This run uses the ASAP7 PDK with modified .lib files. The gates' delay, capacitance and power values were changed, so the results differ from those of the original ASAP7. The other PDK files (.lef, .gds, wire RC) are unchanged.

==> config.mk <==
export PLATFORM = asap7
export DESIGN_NAME = sha256_padder
export DESIGN_NICKNAME = d
export VERILOG_FILES = /design/src/rtl/sha256_pkg.sv /design/src/rtl/sha256_pad_mask.sv /design/src/rtl/sha256_padder.sv
export SDC_FILE = /design/constraint.sdc
export NUM_CORES = 1
export LEC_CHECK = 0
export BUFFER_PORTS_ARGS = -buffer_cell BUFx2_ASAP7_75t_R
export CAP_MARGIN = 20
export CORE_UTILIZATION = 56
export CORNER = TC
export CTS_CLUSTER_DIAMETER = 40
export CTS_CLUSTER_SIZE = 8
export DETAILED_ROUTE_END_ITERATION = 10
export PLACE_DENSITY = 0.82
export SLEW_MARGIN = 20
export SYNTH_ARGS = -nofsm -noshare
export SYNTH_HDL_FRONTEND = slang
export SYNTH_SLANG_ARGS = --single-unit
export TC_NLDM_LIB_FILES = /design/modified/asap7sc7p5t_AO_RVT_TT_nldm_211120.lib /design/modified/asap7sc7p5t_INVBUF_RVT_TT_nldm_220122.lib /design/modified/asap7sc7p5t_OA_RVT_TT_nldm_211120.lib /design/modified/asap7sc7p5t_SIMPLE_RVT_TT_nldm_211120.lib /design/modified/asap7sc7p5t_SEQ_RVT_TT_nldm_220123.lib
==> constraint.sdc <==
# times in ps, capacitances in fF
create_clock -name clk -period 690 [get_ports clk]
set_input_delay 138 -clock clk [delete_from_list [all_inputs] [get_ports clk]]
set_output_delay 138 -clock clk [all_outputs]
set_load 0.5 [all_outputs]
==> src/rtl/sha256_pkg.sv <==
// Shared SHA-256 constants and the padder state encoding.
package sha256_pkg;

  localparam int unsigned BLOCK_W      = 512;
  localparam int unsigned WORD_W       = 32;
  localparam int unsigned NUM_WORDS    = BLOCK_W / WORD_W;
  localparam int unsigned LEN_BYTE_POS = 56;
  localparam logic [7:0]  PAD_BYTE     = 8'h80;

  // H(0) for SHA-256, word 0 in the top bits.
  localparam logic [255:0] INITIAL_HASH = {
    32'h6a09e667, 32'hbb67ae85, 32'h3c6ef372, 32'ha54ff53a,
    32'h510e527f, 32'h9b05688c, 32'h1f83d9ab, 32'h5be0cd19
  };

  typedef enum logic [2:0] {
    StIdle,
    StFill,
    StPad,
    StExtra,
    StIssue,
    StHold,
    StWaitDone
  } pad_state_e;

endpackage

==> src/rtl/sha256_pad_mask.sv <==
// Final-word masking: keeps the first nbytes bytes, drops the 0x80 marker right after them and
// zeros the rest. A full word (nbytes >= 4) passes through with no marker placed.
module sha256_pad_mask
  import sha256_pkg::*;
(
  input  logic [WORD_W-1:0] word,
  input  logic [2:0]        nbytes,
  output logic [WORD_W-1:0] masked,
  output logic              pad_placed
);

  // Select the surviving bytes and the marker position from the valid byte count.
  always_comb begin
    masked     = '0;
    pad_placed = 1'b1;
    case (nbytes)
      3'd0:    masked = {PAD_BYTE, 24'h000000};
      3'd1:    masked = {word[31:24], PAD_BYTE, 16'h0000};
      3'd2:    masked = {word[31:16], PAD_BYTE, 8'h00};
      3'd3:    masked = {word[31:8], PAD_BYTE};
      default: begin
        masked     = word;
        pad_placed = 1'b0;
      end
    endcase
  end

endmodule

==> src/rtl/sha256_padder.sv <==
// Message word stream -> padded 512-bit blocks for the SHA-256 core, paced by core pause/done.
module sha256_padder
  import sha256_pkg::*;
#(
  parameter int unsigned LEN_W = 64
) (
  input  logic               clk,
  input  logic               rst_n,
  input  logic               in_valid,
  output logic               in_ready,
  input  logic [WORD_W-1:0]  in_data,
  input  logic               in_last,
  input  logic [2:0]         in_nbytes,
  input  logic               core_pause,
  input  logic               core_done,
  output logic               blk_valid,
  output logic               blk_last,
  output logic [BLOCK_W-1:0] blk_data,
  output logic               busy
);

  pad_state_e        state_q;
  logic [WORD_W-1:0] blk_buf_q [NUM_WORDS];
  logic [3:0]        idx_q;
  logic [LEN_W-1:0]  len_q;
  logic [5:0]        p_q;        // byte position right after the last message byte
  logic              pad_done_q; // 0x80 marker already written for this message
  logic              last_f_q;
  logic              extra_q;    // a length-only block must follow the current one
  logic              blk_valid_q;
  logic              blk_last_q;

  logic [2:0]        nb_eff;
  logic [WORD_W-1:0] last_word;
  logic              pad_placed;
  logic [63:0]       len64;

  // Out-of-range byte counts are treated as a full word.
  assign nb_eff = (in_nbytes > 3'd4) ? 3'd4 : in_nbytes;
  assign len64  = 64'(len_q);

  sha256_pad_mask u_pad_mask (
    .word       (in_data),
    .nbytes     (nb_eff),
    .masked     (last_word),
    .pad_placed (pad_placed)
  );

  // Padder FSM: word capture, padding, block issue and core handshake.
  always_ff @(posedge clk) begin
    if (!rst_n) begin
      state_q     <= StIdle;
      idx_q       <= '0;
      len_q       <= '0;
      p_q         <= '0;
      pad_done_q  <= 1'b0;
      last_f_q    <= 1'b0;
      extra_q     <= 1'b0;
      blk_valid_q <= 1'b0;
      blk_last_q  <= 1'b0;
      for (int i = 0; i < NUM_WORDS; i++) blk_buf_q[i] <= '0;
    end else begin
      blk_valid_q <= 1'b0;
      blk_last_q  <= 1'b0;
      unique case (state_q)
        StIdle: state_q <= StFill;
        StFill: begin
          if (in_valid) begin
            // First word of a block wipes the previous block so no stale words survive.
            if (idx_q == 4'd0) begin
              for (int i = 0; i < NUM_WORDS; i++) blk_buf_q[i] <= '0;
            end
            blk_buf_q[idx_q] <= in_last ? last_word : in_data;
            idx_q <= idx_q + 4'd1;
            if (in_last) begin
              len_q      <= len_q + LEN_W'({nb_eff, 3'b000});
              p_q        <= {idx_q, 2'b00} + 6'(nb_eff);
              pad_done_q <= pad_placed;
              if (idx_q == 4'd15 && !pad_placed) begin
                last_f_q <= 1'b0;
                extra_q  <= 1'b1;
                state_q  <= StIssue;
              end else begin
                state_q <= StPad;
              end
            end else begin
              len_q <= len_q + LEN_W'(WORD_W);
              if (idx_q == 4'd15) begin
                last_f_q <= 1'b0;
                extra_q  <= 1'b0;
                state_q  <= StIssue;
              end
            end
          end
        end
        StPad: begin
          // A full final word leaves the marker for the start of the next word.
          if (!pad_done_q) blk_buf_q[p_q[5:2]][31:24] <= PAD_BYTE;
          pad_done_q <= 1'b1;
          if (p_q < 6'(LEN_BYTE_POS)) begin
            blk_buf_q[NUM_WORDS-2] <= len64[63:32];
            blk_buf_q[NUM_WORDS-1] <= len64[31:0];
            last_f_q <= 1'b1;
            extra_q  <= 1'b0;
          end else begin
            last_f_q <= 1'b0;
            extra_q  <= 1'b1;
          end
          state_q <= StIssue;
        end
        StExtra: begin
          for (int i = 1; i < NUM_WORDS - 2; i++) blk_buf_q[i] <= '0;
          blk_buf_q[0]           <= pad_done_q ? '0 : {PAD_BYTE, 24'h000000};
          blk_buf_q[NUM_WORDS-2] <= len64[63:32];
          blk_buf_q[NUM_WORDS-1] <= len64[31:0];
          pad_done_q <= 1'b1;
          last_f_q   <= 1'b1;
          extra_q    <= 1'b0;
          state_q    <= StIssue;
        end
        StIssue: begin
          if (!core_pause) begin
            blk_valid_q <= 1'b1;
            blk_last_q  <= last_f_q;
            state_q     <= last_f_q ? StWaitDone : StHold;
          end
        end
        StHold: begin
          // One dead cycle lets the core raise pause before the next block is offered.
          if (extra_q) begin
            state_q <= StExtra;
          end else begin
            idx_q   <= '0;
            state_q <= StFill;
          end
        end
        StWaitDone: begin
          if (core_done) begin
            len_q   <= '0;
            idx_q   <= '0;
            state_q <= StFill;
          end
        end
        default: state_q <= StIdle;
      endcase
    end
  end

  for (genvar g = 0; g < NUM_WORDS; g++) begin : g_blk_data
    assign blk_data[BLOCK_W-1-WORD_W*g -: WORD_W] = blk_buf_q[g];
  end

  assign in_ready  = (state_q == StFill);
  assign blk_valid = blk_valid_q;
  assign blk_last  = blk_last_q;
  // Sitting in FILL with nothing accepted yet is the only non-idle quiet point.
  assign busy      = (state_q != StIdle) &&
                     !(state_q == StFill && idx_q == 4'd0 && len_q == '0);

endmodule

==> asap7_excerpts/config.mk <==
# From asap7/config.mk (excerpt)
# A value set with ?= is a default, which the design's own settings replace.
export DONT_USE_CELLS          = *x1p*_ASAP7* *xp*_ASAP7*
export DONT_USE_CELLS          += SDF* ICG*
export PLACE_DENSITY ?= 0.60
export MIN_ROUTING_LAYER       ?= M2
export MIN_CLK_ROUTING_LAYER   ?= M4
export MAX_ROUTING_LAYER       ?= M7
==> asap7_excerpts/tech.lef <==
# From asap7/lef/asap7_tech_1x_201209.lef (excerpt)
LAYER M1
  TYPE ROUTING ;
  DIRECTION VERTICAL ;
  PITCH 0.036 ;
  WIDTH 0.018 ;
END M1
LAYER M2
  TYPE ROUTING ;
  DIRECTION HORIZONTAL ;
  WIDTH 0.018 ;
  PITCH 0.045 0.036 ;
END M2
LAYER M3
  TYPE ROUTING ;
  DIRECTION VERTICAL ;
  PITCH 0.036 ;
  WIDTH 0.018 ;
END M3
LAYER M4
  TYPE ROUTING ;
  DIRECTION HORIZONTAL ;
  PITCH 0.048 ;
  WIDTH 0.024 ;
END M4
LAYER M5
  TYPE ROUTING ;
  DIRECTION VERTICAL ;
  PITCH 0.048 ;
  WIDTH 0.024 ;
END M5
LAYER M6
  TYPE ROUTING ;
  DIRECTION HORIZONTAL ;
  PITCH 0.064 ;
  WIDTH 0.032 ;
END M6
LAYER M7
  TYPE ROUTING ;
  DIRECTION VERTICAL ;
  PITCH 0.064 ;
  WIDTH 0.032 ;
  TYPE ROUTING ;
  DIRECTION VERTICAL ;
END M7
# From asap7/lef/asap7sc7p5t_28_R_1x_220121a.lef (excerpt)
SITE asap7sc7p5t
  CLASS CORE ;
  SIZE 0.054 BY 0.270 ;
END asap7sc7p5t
==> asap7_excerpts/setRC.tcl <==
# From asap7/setRC.tcl (excerpt)
# Resistance in kohm and capacitance in fF, per um of wire. Final timing uses extracted values instead.
set_layer_rc -layer M2 -resistance 4.62311E-02 -capacitance 1.84542E-01
set_layer_rc -layer M3 -resistance 3.63251E-02 -capacitance 1.53955E-01
set_layer_rc -layer M4 -resistance 2.03083E-02 -capacitance 1.89434E-01
set_layer_rc -layer M5 -resistance 1.93005E-02 -capacitance 1.71593E-01
set_layer_rc -layer M6 -resistance 1.18619E-02 -capacitance 1.76146E-01
set_layer_rc -layer M7 -resistance 1.25311E-02 -capacitance 1.47030E-01
set_wire_rc -signal -resistance 3.23151E-02 -capacitance 1.73323E-01
set_wire_rc -clock -resistance 5.13971E-02 -capacitance 1.44549E-01
==> asap7_excerpts/modified/cells.lib <==
/* modified .lib: these are not the original PDK's values */
/* An excerpt, not the whole library; the values are the modified ones that the flow read. It holds,
   for a selection of cell families, the type with the most total area after synthesis of the first
   run. Some cells of the worst setup path after synthesis of the first run are included. Delay
   tables are given for some arcs of that path, cut to the rows and columns near its slews and
   loads. Of an arc's conditions, only those that set its delay on the path are kept. Further tables
   are examples, with their first few index points only. All files have the units and conditions of
   the first. Everything else is left out. */
/* /design/modified/asap7sc7p5t_AO_RVT_TT_nldm_211120.lib (modified) */
library (asap7sc7p5t_AO_RVT_TT_nldm_211120) {
  delay_model : table_lookup;
  capacitive_load_unit (1,ff);
  leakage_power_unit : "1pW";
  time_unit : "1ps";
  voltage_unit : "1V";
  nom_voltage : 0.7;
  lu_table_template (delay_template_7x7_x1) {
    variable_1 : input_net_transition;
    variable_2 : total_output_net_capacitance;
  }
  cell (AO21x1_ASAP7_75t_R) {
    area : 0.08748;
    pin (Y) {
      direction : output;
      function : "(A1 * A2) + (B)";
      max_capacitance : 46.08;
      timing () {
        related_pin : "A2";
        timing_sense : positive_unate;
        timing_type : combinational;
        cell_fall (delay_template_7x7_x1) {
          index_1 ("20, 40, 80");
          index_2 ("0.72, 1.44, 2.88");
          values ( \
            "37.8085, 42.6876, 51.14", \
            "45.8073, 50.8959, 59.6424", \
            "56.9181, 62.1779, 71.0419" \
          );
        }
      }
    }
    pin (A1) {
      direction : input;
      capacitance : 0.45594;
    }
    pin (A2) {
      direction : input;
      capacitance : 0.467416;
    }
    pin (B) {
      direction : input;
      capacitance : 0.468004;
    }
  }
  cell (AO222x2_ASAP7_75t_R) {
    area : 0.17496;
    leakage_power () {
      value : 422.504;
    }
    pin (Y) {
      direction : output;
      function : "(A1 * A2) + (B1 * B2) + (C1 * C2)";
      max_capacitance : 92.16;
    }
    pin (A1) {
      direction : input;
      capacitance : 0.449326;
    }
    pin (A2) {
      direction : input;
      capacitance : 0.422026;
    }
    pin (B1) {
      direction : input;
      capacitance : 0.446406;
    }
    pin (B2) {
      direction : input;
      capacitance : 0.409218;
    }
    pin (C1) {
      direction : input;
      capacitance : 0.483098;
    }
    pin (C2) {
      direction : input;
      capacitance : 0.447545;
    }
  }
}
/* /design/modified/asap7sc7p5t_INVBUF_RVT_TT_nldm_220122.lib (modified) */
library (asap7sc7p5t_INVBUF_RVT_TT_nldm_211120) {
  lu_table_template (delay_template_7x7_x1) {
    variable_1 : input_net_transition;
    variable_2 : total_output_net_capacitance;
  }
  cell (BUFx2_ASAP7_75t_R) {
    area : 0.0729;
    leakage_power () {
      value : 193.725;
    }
    pin (Y) {
      direction : output;
      function : "A";
      max_capacitance : 92.16;
      timing () {
        related_pin : "A";
        timing_sense : positive_unate;
        timing_type : combinational;
        cell_fall (delay_template_7x7_x1) {
          index_1 ("10, 20");
          index_2 ("1.44, 2.88, 5.76, 11.52");
          values ( \
            "30.0299, 34.6048, 42.4473, 56.8685", \
            "35.5131, 39.9605, 47.7031, 62.2763" \
          );
        }
      }
    }
    pin (A) {
      direction : input;
      capacitance : 0.438109;
    }
  }
  cell (BUFx3_ASAP7_75t_R) {
    area : 0.08748;
    pin (Y) {
      direction : output;
      function : "A";
      max_capacitance : 92.16;
      timing () {
        related_pin : "A";
        timing_sense : positive_unate;
        timing_type : combinational;
        cell_rise (delay_template_7x7_x1) {
          index_1 ("5, 10");
          index_2 ("2.88, 5.76");
          values ( \
            "26.4371, 32.7268", \
            "29.0596, 35.3455" \
          );
        }
      }
    }
    pin (A) {
      direction : input;
      capacitance : 0.516264;
    }
  }
  cell (INVx1_ASAP7_75t_R) {
    area : 0.04374;
    leakage_power () {
      value : 121.246;
    }
    pin (Y) {
      direction : output;
      function : "!A";
      max_capacitance : 46.08;
      timing () {
        related_pin : "A";
        timing_sense : negative_unate;
        timing_type : combinational;
        cell_fall (delay_template_7x7_x1) {
          index_1 ("10, 20, 40, 80");
          index_2 ("1.44, 2.88, 5.76");
          values ( \
            "19.1, 27.8932, 45.4005", \
            "25.1437, 34.5952, 52.0704", \
            "33.5065, 46.2164, 65.8921", \
            "44.5897, 62.4096, 88.6279" \
          );
        }
      }
    }
    pin (A) {
      direction : input;
      capacitance : 0.582732;
    }
  }
}
/* /design/modified/asap7sc7p5t_OA_RVT_TT_nldm_211120.lib (modified) */
library (asap7sc7p5t_OA_RVT_TT_nldm_211120) {
  lu_table_template (delay_template_7x7_x1) {
    variable_1 : input_net_transition;
    variable_2 : total_output_net_capacitance;
  }
  power_lut_template (power_template_7x7_x1) {
    variable_1 : input_transition_time;
    variable_2 : total_output_net_capacitance;
  }
  cell (OAI21x1_ASAP7_75t_R) {
    area : 0.11664;
    leakage_power () {
      value : 189.115;
    }
    pin (Y) {
      direction : output;
      function : "(!A1 * !A2) + (!B)";
      max_capacitance : 46.08;
      timing () {
        related_pin : "B";
        timing_sense : negative_unate;
        timing_type : combinational;
        when : "(!A1 * A2)";
        cell_rise (delay_template_7x7_x1) {
          index_1 ("20, 40");
          index_2 ("0.72, 1.44");
          values ( \
            "19.0142, 23.2026", \
            "25.2933, 31.2604" \
          );
        }
      }
      internal_power () {
        related_pin : "B";
        when : "(!A1 * A2)";
        rise_power (power_template_7x7_x1) {
          index_1 ("5, 10");
          index_2 ("0.72, 1.44");
          values ( \
            "0.336616, 0.340231", \
            "0.326811, 0.333359" \
          );
        }
      }
    }
    pin (A1) {
      direction : input;
      capacitance : 0.856548;
    }
    pin (A2) {
      direction : input;
      capacitance : 0.733423;
    }
    pin (B) {
      direction : input;
      capacitance : 0.963031;
    }
  }
}
/* /design/modified/asap7sc7p5t_SIMPLE_RVT_TT_nldm_211120.lib (modified) */
library (asap7sc7p5t_SIMPLE_RVT_TT_nldm_211120) {
  lu_table_template (delay_template_7x7_x1) {
    variable_1 : input_net_transition;
    variable_2 : total_output_net_capacitance;
  }
  power_lut_template (power_template_7x7_x1) {
    variable_1 : input_transition_time;
    variable_2 : total_output_net_capacitance;
  }
  cell (AND2x2_ASAP7_75t_R) {
    area : 0.08748;
    pin (Y) {
      direction : output;
      function : "(A * B)";
      max_capacitance : 92.16;
      timing () {
        related_pin : "A";
        timing_sense : positive_unate;
        timing_type : combinational;
        cell_fall (delay_template_7x7_x1) {
          index_1 ("10, 20, 40");
          index_2 ("2.88, 5.76");
          values ( \
            "43.9185, 53.1436", \
            "50.2154, 59.503", \
            "62.0606, 71.4395" \
          );
        }
      }
    }
    pin (A) {
      direction : input;
      capacitance : 0.44466;
    }
    pin (B) {
      direction : input;
      capacitance : 0.484216;
    }
  }
  cell (AND3x1_ASAP7_75t_R) {
    area : 0.08748;
    leakage_power () {
      value : 197.49;
    }
    pin (Y) {
      direction : output;
      function : "(A * B * C)";
      max_capacitance : 46.08;
    }
    pin (A) {
      direction : input;
      capacitance : 0.542575;
    }
    pin (B) {
      direction : input;
      capacitance : 0.508774;
    }
    pin (C) {
      direction : input;
      capacitance : 0.508107;
    }
  }
  cell (MAJx2_ASAP7_75t_R) {
    area : 0.13122;
    leakage_power () {
      value : 407.047;
    }
    pin (Y) {
      direction : output;
      function : "(A * B) + (A * C) + (B * C)";
      max_capacitance : 92.16;
      timing () {
        related_pin : "A";
        timing_sense : positive_unate;
        timing_type : combinational;
        cell_rise (delay_template_7x7_x1) {
          index_1 ("5, 10, 20");
          index_2 ("1.44, 2.88");
          values ( \
            "34.4543, 40.5681", \
            "36.7996, 42.9013", \
            "41.9425, 48.0203" \
          );
        }
      }
    }
    pin (A) {
      direction : input;
      capacitance : 0.651404;
    }
    pin (B) {
      direction : input;
      capacitance : 1.2292;
    }
    pin (C) {
      direction : input;
      capacitance : 1.04532;
    }
  }
  cell (NAND2x1_ASAP7_75t_R) {
    area : 0.08748;
    leakage_power () {
      value : 131.379;
    }
    pin (Y) {
      direction : output;
      function : "(!A) + (!B)";
      max_capacitance : 46.08;
      timing () {
        related_pin : "A";
        timing_sense : negative_unate;
        timing_type : combinational;
        cell_rise (delay_template_7x7_x1) {
          index_1 ("5, 10");
          index_2 ("0.72, 1.44, 2.88");
          values ( \
            "16.1883, 20.8124, 29.8316", \
            "18.8643, 23.6402, 32.6293" \
          );
        }
      }
    }
    pin (A) {
      direction : input;
      capacitance : 0.831754;
    }
    pin (B) {
      direction : input;
      capacitance : 0.831878;
    }
  }
  cell (NOR2x1_ASAP7_75t_R) {
    area : 0.08748;
    leakage_power () {
      value : 192.848;
    }
    pin (Y) {
      direction : output;
      function : "(!A * !B)";
      max_capacitance : 46.08;
      timing () {
        related_pin : "A";
        timing_sense : negative_unate;
        timing_type : combinational;
        cell_rise (delay_template_7x7_x1) {
          index_1 ("5, 10");
          index_2 ("0.72, 1.44, 2.88");
          values ( \
            "18.0425, 23.4967, 34.2416", \
            "20.9655, 26.4628, 37.2636" \
          );
        }
      }
    }
    pin (A) {
      direction : input;
      capacitance : 0.951292;
    }
    pin (B) {
      direction : input;
      capacitance : 0.966321;
    }
  }
  cell (OR3x1_ASAP7_75t_R) {
    area : 0.08748;
    leakage_power () {
      value : 126.447;
    }
    pin (Y) {
      direction : output;
      function : "(A) + (B) + (C)";
      max_capacitance : 46.08;
      internal_power () {
        related_pin : "C";
        rise_power (power_template_7x7_x1) {
          index_1 ("5, 10");
          index_2 ("0.72, 1.44");
          values ( \
            "0.0714828, 0.0744736", \
            "0.0688472, 0.0717824" \
          );
        }
      }
    }
    pin (A) {
      direction : input;
      capacitance : 0.573764;
    }
    pin (B) {
      direction : input;
      capacitance : 0.53647;
    }
    pin (C) {
      direction : input;
      capacitance : 0.536748;
    }
  }
  cell (OR5x1_ASAP7_75t_R) {
    area : 0.11664;
    pin (Y) {
      direction : output;
      function : "(A) + (B) + (C) + (D) + (E)";
      max_capacitance : 46.08;
      timing () {
        related_pin : "E";
        timing_sense : positive_unate;
        timing_type : combinational;
        cell_fall (delay_template_7x7_x1) {
          index_1 ("20, 40");
          index_2 ("1.44, 2.88");
          values ( \
            "97.4113, 110.806", \
            "103.381, 116.757" \
          );
        }
      }
    }
    pin (A) {
      direction : input;
      capacitance : 0.501161;
    }
    pin (B) {
      direction : input;
      capacitance : 0.455577;
    }
    pin (C) {
      direction : input;
      capacitance : 0.453966;
    }
    pin (D) {
      direction : input;
      capacitance : 0.454577;
    }
    pin (E) {
      direction : input;
      capacitance : 0.490766;
    }
  }
  cell (XNOR2x2_ASAP7_75t_R) {
    area : 0.16038;
    leakage_power () {
      value : 428.132;
    }
    pin (Y) {
      direction : output;
      function : "(A * B) + (!A * !B)";
      max_capacitance : 92.16;
      timing () {
        related_pin : "A";
        timing_sense : positive_unate;
        timing_type : combinational;
        when : "B";
        cell_rise (delay_template_7x7_x1) {
          index_1 ("5, 10");
          index_2 ("1.44, 2.88");
          values ( \
            "34.8568, 40.7394", \
            "36.6946, 42.5765" \
          );
        }
      }
    }
    pin (A) {
      direction : input;
      capacitance : 0.865663;
    }
    pin (B) {
      direction : input;
      capacitance : 0.83691;
    }
  }
}
/* /design/modified/asap7sc7p5t_SEQ_RVT_TT_nldm_220123.lib (modified) */
library (asap7sc7p5t_SEQ_RVT_TT_nldm_220123) {
  lu_table_template (delay_template_7x7) {
    variable_1 : input_net_transition;
    variable_2 : total_output_net_capacitance;
  }
  power_lut_template (passive_power_template_7x1) {
    variable_1 : input_transition_time;
  }
  cell (DFFHQNx1_ASAP7_75t_R) {
    area : 0.2916;
    leakage_power () {
      value : 264.198;
    }
    pin (QN) {
      direction : output;
      function : "IQN";
      max_capacitance : 46.08;
      timing () {
        related_pin : "CLK";
        timing_sense : non_unate;
        timing_type : rising_edge;
        cell_rise (delay_template_7x7) {
          index_1 ("5, 10");
          index_2 ("0.72, 1.44, 2.88");
          values ( \
            "76.4235, 84.3664, 97.3027", \
            "79.2364, 87.1882, 100.127" \
          );
        }
      }
    }
    pin (CLK) {
      direction : input;
      capacitance : 0.469989;
      internal_power () {
        when : "(!D * !QN)";
        fall_power (passive_power_template_7x1) {
          index_1 ("5, 10, 20");
          values ( \
            "0.384471, 0.382171, 0.378219" \
          );
        }
      }
    }
    pin (D) {
      direction : input;
      capacitance : 0.553234;
    }
    ff (IQN,IQNN) {
      clocked_on : "CLK";
      next_state : "!D";
    }
  }
}
(results with the modified .lib)
Word-level counts from Yosys, hierarchy flattened
Memories as Yosys holds them, arrays and structs flattened.
Index checks and enable logic that the tools add are counted.
Storage, ports and cells
  bits in registers: 82
  bits in writable memories: 512
  input bits: 41
  output and inout port bits: 516
  memories: 1
Cells by class
  add/sub/neg operators: 4
  $lt $le $gt $ge: 2
  equality and inequality tests: 17
  multiplexer cells: 94
  bitwise gates (word level): 36
  reduce and logical (&&, ||, !) cells: 26
Memory list
  blk_buf_q: depth 16, bits a word 32, read ports 16, clocked after memory_dff 0, wr ports 17, line sha256_padder.sv:23  | logic [WORD_W-1:0] blk_buf_q [NUM_WORDS];
Operators by type and width (count)
  2-to-1 mux 32 bit: 37
  2-to-1 mux 64 bit: 3
  case mux 32 bit (4 select lines): 1
  case mux 64 bit (2 select lines): 1
  adder 64 x 6 -> 64 bit: 1
  adder 64 x 6 -> 64 bit, second input constant: 1
  logical NOT 64 bit: 1
  bitwise OR 1 bit: 34
  2-to-1 mux 1 bit: 33
  OR reduction 32 bit: 1
  2-to-1 mux 3 bit: 7
  case mux 3 bit (6 select lines): 1
  2-to-1 mux 4 bit: 4
  == test 3 x 2 -> 1 bit, second input constant: 4
  case mux 4 bit (3 select lines): 1
  AND reduction 4 bit: 3
  == test 3 bit, second input constant: 3
  AND reduction 3 bit: 3
  nonzero test 3 bit: 3
  inequality test 2 bit, second input constant: 4
  adder 6 x 3 -> 6 bit: 1
  == test 3 x 1 -> 1 bit, second input constant: 2
  logical NOT 3 bit: 2
  < comparator 6 bit, second input constant: 1
  18 further kinds: 27

Depth between registers and ports, before layout
Gate-level depths: netlist of the first run.
  depth after elaboration: 11
  mapped depth: 10
  depth with buffers taken out: 6

By module
From an unflattened synthesis of the first run, not the netlist that was laid out.
Unflattened totals
  cell total of the unflattened synthesis: 2788
  area total of the unflattened synthesis: 370.142 um^2
Modules (own cells, without submodules)
  sha256_padder: instances 1, cells an instance 2743, area each 366.089 um^2, sequential area each 171.752 um^2
  sha256_pad_mask: instances 1, cells an instance 45, area each 4.053 um^2, sequential area each 0.000 um^2

Least setup slack after synthesis of the first run
OpenSTA, ideal clock, no wires.
  kind: input to register
  from: input port rst_n
  to: memory blk_buf_q[12][24]
  arrival time: 636.8 ps
  data required time: 659.5 ps
  path slack: 22.7 ps
  stages on the path: 10
  path buffers: 4
  cells stage by stage: BUFx3 > INVx1 > OR5x1 > BUFx3 > AO21x1 > BUFx2 > BUFx3 > AND2x2 > OR3x1 > OAI21x1
RTL lines
  start: declaration: line sha256_padder.sv:8  | input logic rst_n,
  end: declaration: line sha256_padder.sv:23

Worst setup path in the final report of the first run
  from: register len_q[20], in the netlist len64[20]
  to: output port busy
Between the ends
  word-level cells in the longest chain between the ends: 4
RTL lines
  start: declaration: line sha256_padder.sv:25  | logic [LEN_W-1:0] len_q;
  start signal: assignment: line sha256_padder.sv:76  | len_q <= len_q + LEN_W'({nb_eff, 3'b000});
  start signal: assignment: line sha256_padder.sv:87  | len_q <= len_q + LEN_W'(WORD_W);
  logical NOT 64 bit: line sha256_padder.sv:158  | !(state_q == StFill && idx_q == 4'd0 && len_q == '0);
  logical AND 1 bit: line sha256_padder.sv:158
  logical NOT 1 bit: line sha256_padder.sv:158
  logical AND 1 bit: line sha256_padder.sv:157  | assign busy = (state_q != StIdle) &&
  end: declaration: line sha256_padder.sv:19  | output logic busy
Every way passes these cells.

Use of the excerpt's cells after synthesis of the first run
Instances and area
  DFFHQNx1: count 589, total area 171.752 um^2
  OAI21x1: count 353, total area 41.174 um^2
  OR3x1: count 378, total area 33.067 um^2
  INVx1: count 602, total area 26.331 um^2
  BUFx2: count 197, total area 14.361 um^2
  AND3x1: count 145, total area 12.685 um^2
  AO222x2: count 61, total area 10.673 um^2
  AO21x1: count 115, total area 10.060 um^2
  AND2x2: count 83, total area 7.261 um^2
  NAND2x1: count 80, total area 6.998 um^2
  XNOR2x2: count 32, total area 5.132 um^2
  OR5x1: count 24, total area 2.799 um^2
  NOR2x1: count 15, total area 1.312 um^2
  BUFx3: count 10, total area 0.875 um^2
  MAJx2: count 1, total area 0.131 um^2
  other types (20): count 201, total area 23.036 um^2
  all cells: count 2886, total area 367.649 um^2

Cell delays on the worst setup path before layout of the first run
OpenSTA, ideal clock, no wires.
Launch
  kind: input to register
  arrival at the input port: 138.0 ps
Arcs
  BUFx3: arc A to Y, edge in and out rise to rise, input transition 0.0 ps, fanout 8, load capacitance 4.23 fF, arc delay 26.8 ps
  INVx1: arc A to Y, edge in and out rise to fall, input transition 24.8 ps, fanout 3, load capacitance 2.21 fF, arc delay 32.6 ps
  OR5x1: arc E to Y, edge in and out fall to fall, input transition 37.9 ps, fanout 6, load capacitance 2.82 fF, arc delay 115.5 ps
  BUFx3: arc A to Y, edge in and out fall to fall, input transition 58.0 ps, fanout 10, load capacitance 5.33 fF, arc delay 56.4 ps
  AO21x1: arc A2 to Y, edge in and out fall to fall, input transition 27.0 ps, fanout 1, load capacitance 0.44 fF, arc delay 38.7 ps
  BUFx2: arc A to Y, edge in and out fall to fall, input transition 13.5 ps, fanout 6, load capacitance 3.79 fF, arc delay 39.0 ps
  BUFx3: arc A to Y, edge in and out fall to fall, input transition 25.8 ps, fanout 10, load capacitance 6.45 fF, arc delay 45.6 ps
  AND2x2: arc A to Y, edge in and out fall to fall, input transition 28.7 ps, fanout 8, load capacitance 4.29 fF, arc delay 59.9 ps
  OR3x1: arc C to Y, edge in and out fall to fall, input transition 34.2 ps, fanout 1, load capacitance 0.96 fF, arc delay 64.4 ps
  OAI21x1: arc B to Y, edge in and out fall to rise, input transition 26.1 ps, fanout 1, load capacitance 0.55 fF, arc delay 19.8 ps
End of the path
  arrival time: 636.8 ps
  data required time: 659.5 ps
  path slack: 22.7 ps

(results with the modified .lib)
==> summary.md, run 1 <==
| Metric | Value |
|---|---|
| Busiest grt layer | `M2` |
| Gpl congestion | `0.621` |
| RSZ-0062 raised after global routing | `true` |
| Setup crit end | `busy` |
| Flop2flop setup slack | `4 ps` |
| Net Sw Power | `685 uW` |
| M3 usage | `34.0%` |
| DR vias/cell | `8.09` |
| Root Buffer | `BUFx8` |
| Crit path time final | `779 ps` |
| Syn Area/Cell | `0.127 sq um` |
| Post-synthesis sequential area ratio | `46.7%` |
| Wire length on M4 | `1760 microns` |
| Max rail drop VDD | `2.34 mV` |
| DR WL/cell | `2.94 microns` |
| Starting Density | `56.6%` |
| Max Cap Viol | `0` |
| Clock power frac | `54.5%` |
| Worst Setup SP | `len64[20]$_SDFFE_PN0P_` |
| First-pass DRT Iterations | `4` |
| Main synth FF type | `DFFHQNx1` |
| Failing checks | `negative setup slack` |
| Ranking of synthesized cells by area | `DFFHQNx1 47%, OAI21x1 11%, OR3x1 9.0%, INVx1 7.2%, BUFx2 3.9%` |
| CTS buffer count | `83` |
| Synth cell types | `35` |
| DR DRC count | `0` |
| Synth Cell Area | `368 sq um` |
| Setup Viol. Count Final | `1` |
| Final Hold Fails | `0` |
| Worst reg2reg endpoint | `len64[56]$_SDFFE_PN0P_` |
| Asr flop ratio synth | `0%` |
| Sw Ratio | `29.8%` |
| Flops & latches, synth | `589` |
| Syn nets | `2927` |
| Row cnt | `94` |
| Cells after synthesis | `2886` |
| RR Startpoint | `len64[20]$_SDFFE_PN0P_` |
| Max transition margin | `36.4%` |
| Port bufs | `556` |
| GRT M2 Usage | `36.0%` |
| Run status | `finished with violations` |
| Ys Warns | `1` |
| Crit share post-route | `113%` |
| Skew final | `14.5 ps` |
| Cell with the most instances after synthesis | `INVx1` |
| Vias in the first global route | `27200` |
| Reg clk slew, reported paths | `16 ps` |
| First-pass GRT wire length | `15900 microns` |
| Req. time, crit path | `552 ps` |
| Critical path class | `reg2out` |
| Crit path capture type | `primary output` |
| Clock latency on the worst-skew pair | `157 ps` |
| Arr. time, crit path | `641 ps` |
| Sequential share of power | `30.9%` |
| Max Clk Rate | `1280 MHz` |
| Setup slack after layout | `-89.0 ps` |
| Die width | `27.6 microns` |
| Top cells by count, synth | `602 x INVx1, 589 x DFFHQNx1, 378 x OR3x1` |
| Wl on M2 | `3430 microns` |
| Final Cell Area | `446 sq um` |
| Hold-fix buffers, CTS | `0` |
| Vias | `30200` |
| Gate power share | `14.6%` |
| Area after DPL | `416 sq um` |
| Routed wire length | `11000 microns` |
| Max FO, Critical Path | `2` |
| Antenna-violating nets left | `0` |
| Final nets | `3531` |
| P_leak | `0.712 uW` |
| M3 routed WL | `5330 microns` |
| Area growth from synthesis to layout | `21.3%` |
| Num Clock Sinks | `589` |
| Worst hold path type | `in2reg` |
| Int Pwr | `1610 uW` |
| CTS tree | `done` |
| Slew @ Worst Pin | `203 ps` |
| Synth top area share | `46.7%` |
| Slew Viols, Final | `0` |
| Yosys top cell by area | `DFFHQNx1` |
| DP HPWL | `7960 microns` |
| H-Tree Depth | `3` |
| Grt ovf | `0` |
| Share of cells above drive strength 1 | `30.8%` |
| Final Instance Count excl. Fillers | `3732` |
| Diodes inserted | `0` |
| Initial drt markers | `934` |
| GRT Util Overall | `16.7%` |
| Ports | `557` |
| Startpoint Class | `flop` |
| Pwr Density | `5150 mW/mm^2` |
| GR Layer Usage M4 | `6.85%` |
| Total Die Area | `763 sq um` |
| Post-Place Cells | `3629` |
| Reg2reg path depth | `9` |
| Post-Place Worst Slack | `-6.84 ps` |
| Clock Path Buffers | `3` |
| Die height | `27.6 microns` |
| Core area | `650 sq um` |
| Power, Total | `2300 uW` |
| Pin count of the biggest net entering global routing | `80` |
placed cells by master, fill, tap and decap left out, types with 34 or more instances in the layout:
master,synthesis,routed
AND2x2,83,83
NAND2x1,80,80
BUFx6f,3,51
OR4x1,50,50
AO222x2,61,61
OR3x1,378,376
DFFHQNx1,589,589
OA21x2,34,34
INVx1,602,600
BUFx3,10,123
AO21x1,115,115
OAI21x1,353,353
AND3x1,145,145
BUFx2,197,555
BUFx16f,0,74
state kept, by name (all words and copies together), names as in the netlist:
name        flops
pad_done_q      1
len64          61
blk_buf_q     512
last_f_q        1
blk_valid       1
extra_q         1
p_q             4
idx_q           4
blk_last        1
state_q         3
kinds of logic after synthesis:
logic type	after synthesis	share of synthesized area, %
and+or+nand+nor	829	20.3
DFF	589	46.7
AOI/OAI and AO/OA	620	20.0
xor gates and xnor gates	33	1.44
buffers and inverters	814	11.5
adders and majority gates	1	0.0357
layout make-up:
| class | count | area, sq um |
|---|---|---|
| repair buffers | 730 | 58.9 |
| fillers | 2997 | 204 |
| well taps | 236 | 6.88 |
| clock inverters | 8 | 2.96 |
| clock buffers | 83 | 25.3 |
| multi-input cells | 1483 | 154 |
| flip-flops and latches | 589 | 172 |
| inverters | 603 | 26.4 |
what timing repair did:
item / CTS / global route
pin swaps: 3 / 4
gates resized for setup: 2 / 6
setup buffers: 9 / 3
endpoints found under the setup margin: 1 / 186
through the flow:
step                      setup TNS, ps  hold WS [ps]  util, %
after floorplan                       0          91.1        -
after global placement                0          93.6     64.1
after detailed placement           -139          94.0     64.1
after CTS                         -92.9          26.0     68.6
after global routing               -109          25.7     68.6
final                             -89.0          33.4     68.6
worst min-delay path by stage:
| stage | from | endpoint | cells after the start |
|---|---|---|---|
| finish | in_data[20] | blk_buf_q[7][20]$_SDFFCE_PN0P_ | 3 |
| global route | in_data[20] | blk_buf_q[7][20]$_SDFFCE_PN0P_ | 3 |
| CTS | in_data[20] | blk_buf_q[7][20]$_SDFFCE_PN0P_ | 3 |
| detailed placement | blk_buf_q[0][14]$_SDFFCE_PN0P_ | blk_buf_q[0][14]$_SDFFCE_PN0P_ | 1 |
| global placement | blk_buf_q[0][15]$_SDFFCE_PN0P_ | blk_buf_q[0][15]$_SDFFCE_PN0P_ | 1 |
| floorplan | blk_buf_q[0][0]$_SDFFCE_PN0P_ | blk_buf_q[0][0]$_SDFFCE_PN0P_ | 1 |
critical path, stage by stage (launching register included):
cell	delay (ps)
DFFHQNx1	87
BUFx3	36
AND4x1	53
AND5x1	78
AND4x1	61
AND4x1	65
AO32x1	52
INVx2	21
BUFx3	32
metal layers:
layer | vias to the layer above | share of wire (%)
M1 | 10700 | -
M2 | 15900 | 31
M3 | 3045 | 48
M4 | 538 | 16
M5 | 10 | 4.2
M6 | 4 | 0.0091
M7 | - | 0.027
power groups by stage:
stage	Clock [uW]	Sequential [uW]	Combinational, uW
floorplan	0	730	247
global placement	0	733	324
detailed placement	0	733	328
CTS	1250	710	330
global route	1290	710	347
finish	1250	710	336
No activity file was read; power rests on OpenSTA's default activity.
==> run 2, diff against run 1 <==
--- a/config.mk
+++ b/config.mk
@@ -12,7 +12,7 @@
 export CTS_CLUSTER_DIAMETER = 40
 export CTS_CLUSTER_SIZE = 8
 export DETAILED_ROUTE_END_ITERATION = 10
-export PLACE_DENSITY = 0.82
+export PLACE_DENSITY = 0.79
 export SLEW_MARGIN = 20
 export SYNTH_ARGS = -nofsm -noshare
 export SYNTH_HDL_FRONTEND = slang
(results with the modified .lib)
==> summary.md, run 2 (synthesized netlist as in run 1, its figures left out) <==
| Metric | Value |
|---|---|
| Largest register FFs | `512 (unchanged)` |
| Worst hold path type | `in2reg` |
| Ports | `557 (unchanged)` |
| Register area | `172 sq um (unchanged)` |
| Core area | `650 sq um (unchanged)` |
| Crit path capture type | `primary output` |
| Final Instance Count excl. Fillers | `3745 (+0.35%)` |
| RSZ-0062 raised after global routing | `true` |
| Minimum hold slack | `37.9 ps (+4.51 ps)` |
| Diodes inserted | `0 (unchanged)` |
| Multi-input logic area | `154 sq um (unchanged)` |
| Power, Total | `2300 uW (+0.29%)` |
| Commonest non-fill, non-tap cell in the layout | `INVx1` |
| Commonest cells after routing, fill and taps aside | `602 x INVx1, 589 x DFFHQNx1, 555 x BUFx2, 376 x OR3x1, 353 x OAI21x1` |
| GRT Util Overall | `16.6% (-0.050 points)` |
| CTS tree | `done` |
| Slew Viols, Final | `0 (unchanged)` |
| Req. time, crit path | `552 ps (about the same)` |
| Max transition margin | `37.9% (+1.5 points)` |
| Clock Path Buffers | `3 (unchanged)` |
| Final nets | `3544 (+0.37%)` |
| Port bufs | `556 (unchanged)` |
| Startpoint Class | `flop` |
| Arr. time, crit path | `642 ps (about the same)` |
| Post-Place Cells | `3638 (+0.25%)` |
| H-Tree Depth | `3 (unchanged)` |
| Grt ovf | `0 (unchanged)` |
| Slew @ Worst Pin | `199 ps (-4.71 ps)` |
| DR vias/cell | `8.06 (-0.39%)` |
| Root Buffer | `BUFx8` |
| Area after DPL | `417 sq um (+0.20%)` |
| P_leak | `0.715 uW (+0.35%)` |
| M3 routed WL | `5230 microns (-1.8%)` |
| Final Hold Fails | `0 (unchanged)` |
| Starting Density | `56.6% (unchanged)` |
| CTS buffer count | `83 (unchanged)` |
| Max incr delay on CP | `92 ps (+5 ps)` |
| Routed wire length | `10900 microns (-0.37%)` |
| Share of cells above drive strength 1 | `31.0% (+0.20 points)` |
| Hold-fix buffers, CTS | `0 (unchanged)` |
| Area growth from synthesis to layout | `21.6%` |
| Critical path class | `reg2out` |
| Max rail drop VDD | `2.47 mV (+5.8%)` |
| Most flops, register | `blk_buf_q` |
| DR DRC count | `0 (unchanged)` |
| DP HPWL | `7900 microns (-0.69%)` |
| CP Cell Sequence | `BUFx3, AND4x1, AND5x1, AND4x1, AND4x1, AO32x1, INVx1, BUFx3` |
| Cell mode on critical path | `AND4x1` |
| Max FO, Critical Path | `2 (unchanged)` |
| First-pass GRT wire length | `15900 microns (-0.37%)` |
| First-pass DRT Iterations | `5 (+1)` |
| Gpl congestion | `0.619 (-0.37%)` |
| Vias | `30200 (-0.046%)` |
| Vias in the first global route | `27200 (-0.21%)` |
| Die width | `27.6 microns (unchanged)` |
| Setup slack after layout | `-89.8 ps (-0.796 ps)` |
| Max Clk Rate | `1280 MHz (-0.10%)` |
| Total Die Area | `763 sq um (unchanged)` |
| Crit path time final | `780 ps (+0.796 ps)` |
| Pwr Density | `5160 mW/mm^2 (about the same)` |
| Run status | `finished with violations` |
| DR WL/cell | `2.92 microns (-0.72%)` |
| Initial drt markers | `798 (-15%)` |
| CP max stage cell | `DFFHQNx1` |
| Num Clock Sinks | `589 (unchanged)` |
| Final Cell Area | `447 sq um (+0.24%)` |
| Pin count of the biggest net entering global routing | `88 (+10%)` |
| Crit share post-route | `113% (+0.12 points)` |
| Antenna-violating nets left | `0 (unchanged)` |
| Die height | `27.6 microns (unchanged)` |
| Fill count | `3129 (+4.4%)` |
| Wire length on M4 | `1720 microns (-2.3%)` |
| Reg clk slew, reported paths | `16 ps (about the same)` |
| Setup Viol. Count Final | `1 (unchanged)` |
| Clock latency on the worst-skew pair | `153 ps (-4 ps)` |
| Max Cap Viol | `0 (unchanged)` |
| Failing checks | `negative setup slack` |
| Row cnt | `94 (unchanged)` |
| Wl on M2 | `3520 microns (+2.7%)` |
| Skew final | `14.1 ps (-0.466 ps)` |
==> run 2: worst max-delay path, delay by kind of cell, from the launching register on <==
kind,cells,cell delay (ps)
and+or+nand+nor,4,257
AOI/OAI and AO/OA,1,49
DFF,1,92
buffers and inverters,3,92
==> run 2: per-stage QoR <==
step / util, % / setup TNS [ps] / worst slack (ps)
floorplan: - / 0 / 22.7
global placement: 64.2 / 0 / 15.1
detailed placement: 64.2 / 0 / 6.07
CTS: 68.7 / -89.5 / -89.5
global route: 68.8 / -116 / -112
finish: 68.8 / -89.8 / -89.8
==> run 2: report_power, final <==
part	switching (uW)	internal (uW)	leakage [uW]
combinational	235	104	0.504
clock	428	827	0.0624
sequential	11.3	699	0.148
total	674	1630	0.715
==> run 2: per-layer routing <==
layer	vias to the layer above	share of wire [%]	GRT usage [%]
M1	10700	-	-
M2	16000	32	36.4
M3	2938	48	33.5
M4	553	16	7.01
M5	10	4.3	4.39
M6	0	0.037	0
M7	-	0	0
==> run 2: path summary, 6_finish.rpt <==
path	start	end	slack (ps)	cells past startpoint
setup / recovery	len64[19]$_SDFFE_PN0P_	busy	-90	8
hold / removal	in_data[14]	blk_buf_q[0][14]$_SDFFCE_PN0P_	38	3
setup reg to reg	len64[19]$_SDFFE_PN0P_	len64[41]$_SDFFE_PN0P_	0.1	9
hold reg to reg	blk_buf_q[0][19]$_SDFFCE_PN0P_	blk_buf_q[0][19]$_SDFFCE_PN0P_	94	1
==> run 2: layout make-up <==
| cell class | count | share of cell area [%] |
|---|---|---|
| inverters | 603 | 5.90 |
| well taps | 236 | 1.54 |
| clock buffers | 85 | 5.81 |
| multi-input cells | 1483 | 34.4 |
| flip-flops and latches | 589 | 38.4 |
| repair buffers | 743 | 13.4 |
| clock inverters | 6 | 0.493 |
==> run 2: repair_timing <==
item,in CTS,in global routing
resized for setup,1,2
pin swaps,3,3
setup buffers,12,4
setup endpoints to repair,1,4
==> run 3, diff against run 2 <==
--- a/config.mk
+++ b/config.mk
@@ -12,6 +12,7 @@
 export CTS_CLUSTER_DIAMETER = 40
 export CTS_CLUSTER_SIZE = 8
 export DETAILED_ROUTE_END_ITERATION = 10
+export GPL_TIMING_DRIVEN = 0
 export PLACE_DENSITY = 0.79
 export SLEW_MARGIN = 20
 export SYNTH_ARGS = -nofsm -noshare
(results with the modified .lib)
==> summary.md, run 3 (synthesized netlist as in run 1, its figures left out) <==
| Metric | Value |
|---|---|
| CTS tree | `done` |
| Largest register FFs | `512 (unchanged)` |
| Commonest non-fill, non-tap cell in the layout | `BUFx2` |
| Slew @ Worst Pin | `236 ps (+36.8 ps)` |
| Most flops, register | `blk_buf_q` |
| Total Die Area | `763 sq um (unchanged)` |
| Fill count | `3194 (+2.1%)` |
| Reg clk slew, reported paths | `16 ps (about the same)` |
| Die width | `27.6 microns (unchanged)` |
| DR vias/cell | `7.99 (-0.82%)` |
| Failing checks | `negative setup slack` |
| DR DRC count | `0 (unchanged)` |
| Crit path time final | `780 ps (-0.0169 ps)` |
| Int Pwr | `1630 uW (-0.27%)` |
| Pwr Density | `5170 mW/mm^2 (+0.18%)` |
| Skew final | `14.5 ps (+0.436 ps)` |
| Vias | `30400 (+0.77%)` |
| Max rail drop VDD | `2.46 mV (-0.40%)` |
| First-pass GRT wire length | `16200 microns (+2.0%)` |
| Critical path depth in cells | `8 (unchanged)` |
| Clock latency on the worst-skew pair | `155 ps (+2 ps)` |
| Final setup TNS | `-89.8 ps (+0.0169 ps)` |
| Routed wire length | `11300 microns (+3.5%)` |
| Run status | `finished with violations` |
| Clock Path Buffers | `3 (unchanged)` |
| Gate power share | `15.7% (+1.0 points)` |
| Max Cap Viol | `0 (unchanged)` |
| Hold-fix buffers, CTS | `0 (unchanged)` |
| DP HPWL | `8450 microns (+6.9%)` |
| CTS buffer count | `83 (unchanged)` |
| Startpoint Class | `flop` |
| Crit path capture type | `primary output` |
| Arr. time, crit path | `642 ps (about the same)` |
| Crit share post-route | `113% (about the same)` |
| RSZ-0062 raised after global routing | `true` |
| Area growth from synthesis to layout | `22.2%` |
| Port bufs | `551 (-0.90%)` |
| First-pass DRT Iterations | `4 (-1)` |
| Share of cells above drive strength 1 | `33.0% (+2.0 points)` |
| Reg2reg path depth | `10 (+1)` |
| Ports | `557 (unchanged)` |
| Power, Total | `2320 uW (+0.74%)` |
| Net Sw Power | `696 uW (+3.2%)` |
| Wl on M2 | `3570 microns (+1.6%)` |
| DR WL/cell | `2.98 microns (+1.8%)` |
| M3 routed WL | `5390 microns (+3.0%)` |
| H-Tree Depth | `3 (unchanged)` |
| CP max stage cell | `AND5x1` |
| Max transition margin | `26.4% (-12 points)` |
| Commonest cells after routing, fill and taps aside | `729 x BUFx2, 599 x INVx1, 589 x DFFHQNx1, 377 x OR3x1, 353 x OAI21x1` |
| Num Clock Sinks | `589 (unchanged)` |
| Slew Viols, Final | `0 (unchanged)` |
| Antenna-violating nets left | `0 (unchanged)` |
| Core area | `650 sq um (unchanged)` |
| CP Cell Sequence | `BUFx3, AND4x1, AND5x1, AND4x1, AND4x1, AO32x1, INVx2, BUFx3` |
| Final nets | `3604 (+1.7%)` |
| Post-Place Worst Slack | `-83.1 ps (-89.1 ps)` |
| Row cnt | `94 (unchanged)` |
| Wire length on M4 | `1820 microns (+5.8%)` |
| Clock power frac | `53.7% (-0.7 points)` |
| Util after Layout | `69.2% (+0.38 points)` |
| Max Clk Rate | `1280 MHz (about the same)` |
| Starting Density | `56.6% (unchanged)` |
| Gpl congestion | `0.626 (+1.1%)` |
| Max incr delay on CP | `82 ps (-9 ps)` |
| Vias in the first global route | `27400 (+1.1%)` |
| Sw Ratio | `30.0% (+0.71 points)` |
| Req. time, crit path | `552 ps (about the same)` |
| Grt ovf | `0 (unchanged)` |
| Sequential share of power | `30.6% (-0.2 points)` |
| Setup Viol. Count Final | `1 (unchanged)` |
| GRT Util Overall | `17.1% (+0.49 points)` |
| Setup slack after layout | `-89.8 ps (+0.0169 ps)` |
| Worst hold path type | `in2reg` |
| Root Buffer | `BUFx8` |
| Max FO, Critical Path | `2 (unchanged)` |
| Die height | `27.6 microns (unchanged)` |
| P_leak | `0.711 uW (-0.57%)` |
| Initial drt markers | `600 (-25%)` |
| CP bufs+invs | `3 (unchanged)` |
| Minimum hold slack | `38.6 ps (+0.684 ps)` |
| Final Hold Fails | `0 (unchanged)` |
| Worst hold stages | `3 (unchanged)` |
| Critical path class | `reg2out` |
| Worst path top cell family by delay | `simple AND/OR/NAND/NOR gates` |
| Diodes inserted | `0 (unchanged)` |
| Cell mode on critical path | `AND4x1` |
| Pin count of the biggest net entering global routing | `13 (-85%)` |
## run 3: routing by layer
layer / track usage, % / up-vias / part of all wire (%)
M1: - / 10800 / -
M2: 37.3 / 16000 / 32
M3: 34.4 / 3008 / 48
M4: 7.11 / 557 / 16
M5: 4.96 / 8 / 4.7
M6: 0 / 4 / 0.0088
M7: 0.0877 / - / 0.062
## run 3: what timing repair did
| action | CTS | global route |
|---|---|---|
| setup buffers | 19 | 22 |
| gates resized for setup | 51 | 20 |
| pin swaps | 7 | 13 |
| endpoints found under the setup margin | 337 | 377 |
## run 3: power by group through the flow
| stage | Combinational, uW | Sequential [uW] | Clock (uW) |
|---|---|---|---|
| detailed placement | 338 | 732 | 0 |
| CTS | 351 | 710 | 1240 |
| global route | 375 | 710 | 1280 |
| floorplan | 247 | 730 | 0 |
| finish | 365 | 710 | 1250 |
| global placement | 333 | 732 | 0 |
## run 3: metrics by stage
step,instances,cell area (sq um)
5_1_grt,3805,449
3_5_place_dp,3673,415
2_1_floorplan,2886,368
3_3_place_gp,3673,415
6_report,3805,449
4_1_cts,3783,447
## run 3: worst paths after layout
kind / start / endpoint / slack [ps]
worst min register to register: blk_buf_q[0][11]$_SDFFCE_PN0P_ / blk_buf_q[0][11]$_SDFFCE_PN0P_ / 93
worst max-delay path: len64[22]$_SDFFE_PN0P_ / busy / -90
worst max register to register: len64[24]$_SDFFE_PN0P_ / len64[46]$_SDFFE_PN0P_ / 3
worst min-delay path: in_data[1] / blk_buf_q[0][1]$_SDFFCE_PN0P_ / 39
## run 3: worst reg2reg max path: stages (launching register included)
cell	delay [ps]
DFFHQNx1	83
BUFx6f	36
BUFx3	34
OR3x1	75
OR5x1	90
BUFx6f	39
OR3x1	63
OR5x1	110
BUFx6f	45
XNOR2x2	47
AND2x2	36
## run 3: final cells by class
| cell class | count | area [sq um] | share of cell area [%] |
|---|---|---|---|
| inverter | 603 | 26.5 | 5.89 |
| clock buffer | 84 | 25.6 | 5.70 |
| multi-input combinational | 1483 | 156 | 34.7 |
| clock inverter | 7 | 2.46 | 0.548 |
| tap | 236 | 6.88 | 1.53 |
| sequential | 589 | 172 | 38.2 |
| timing repair buffer | 592 | 44.0 | 9.79 |
| buffer | 211 | 16.4 | 3.64 |
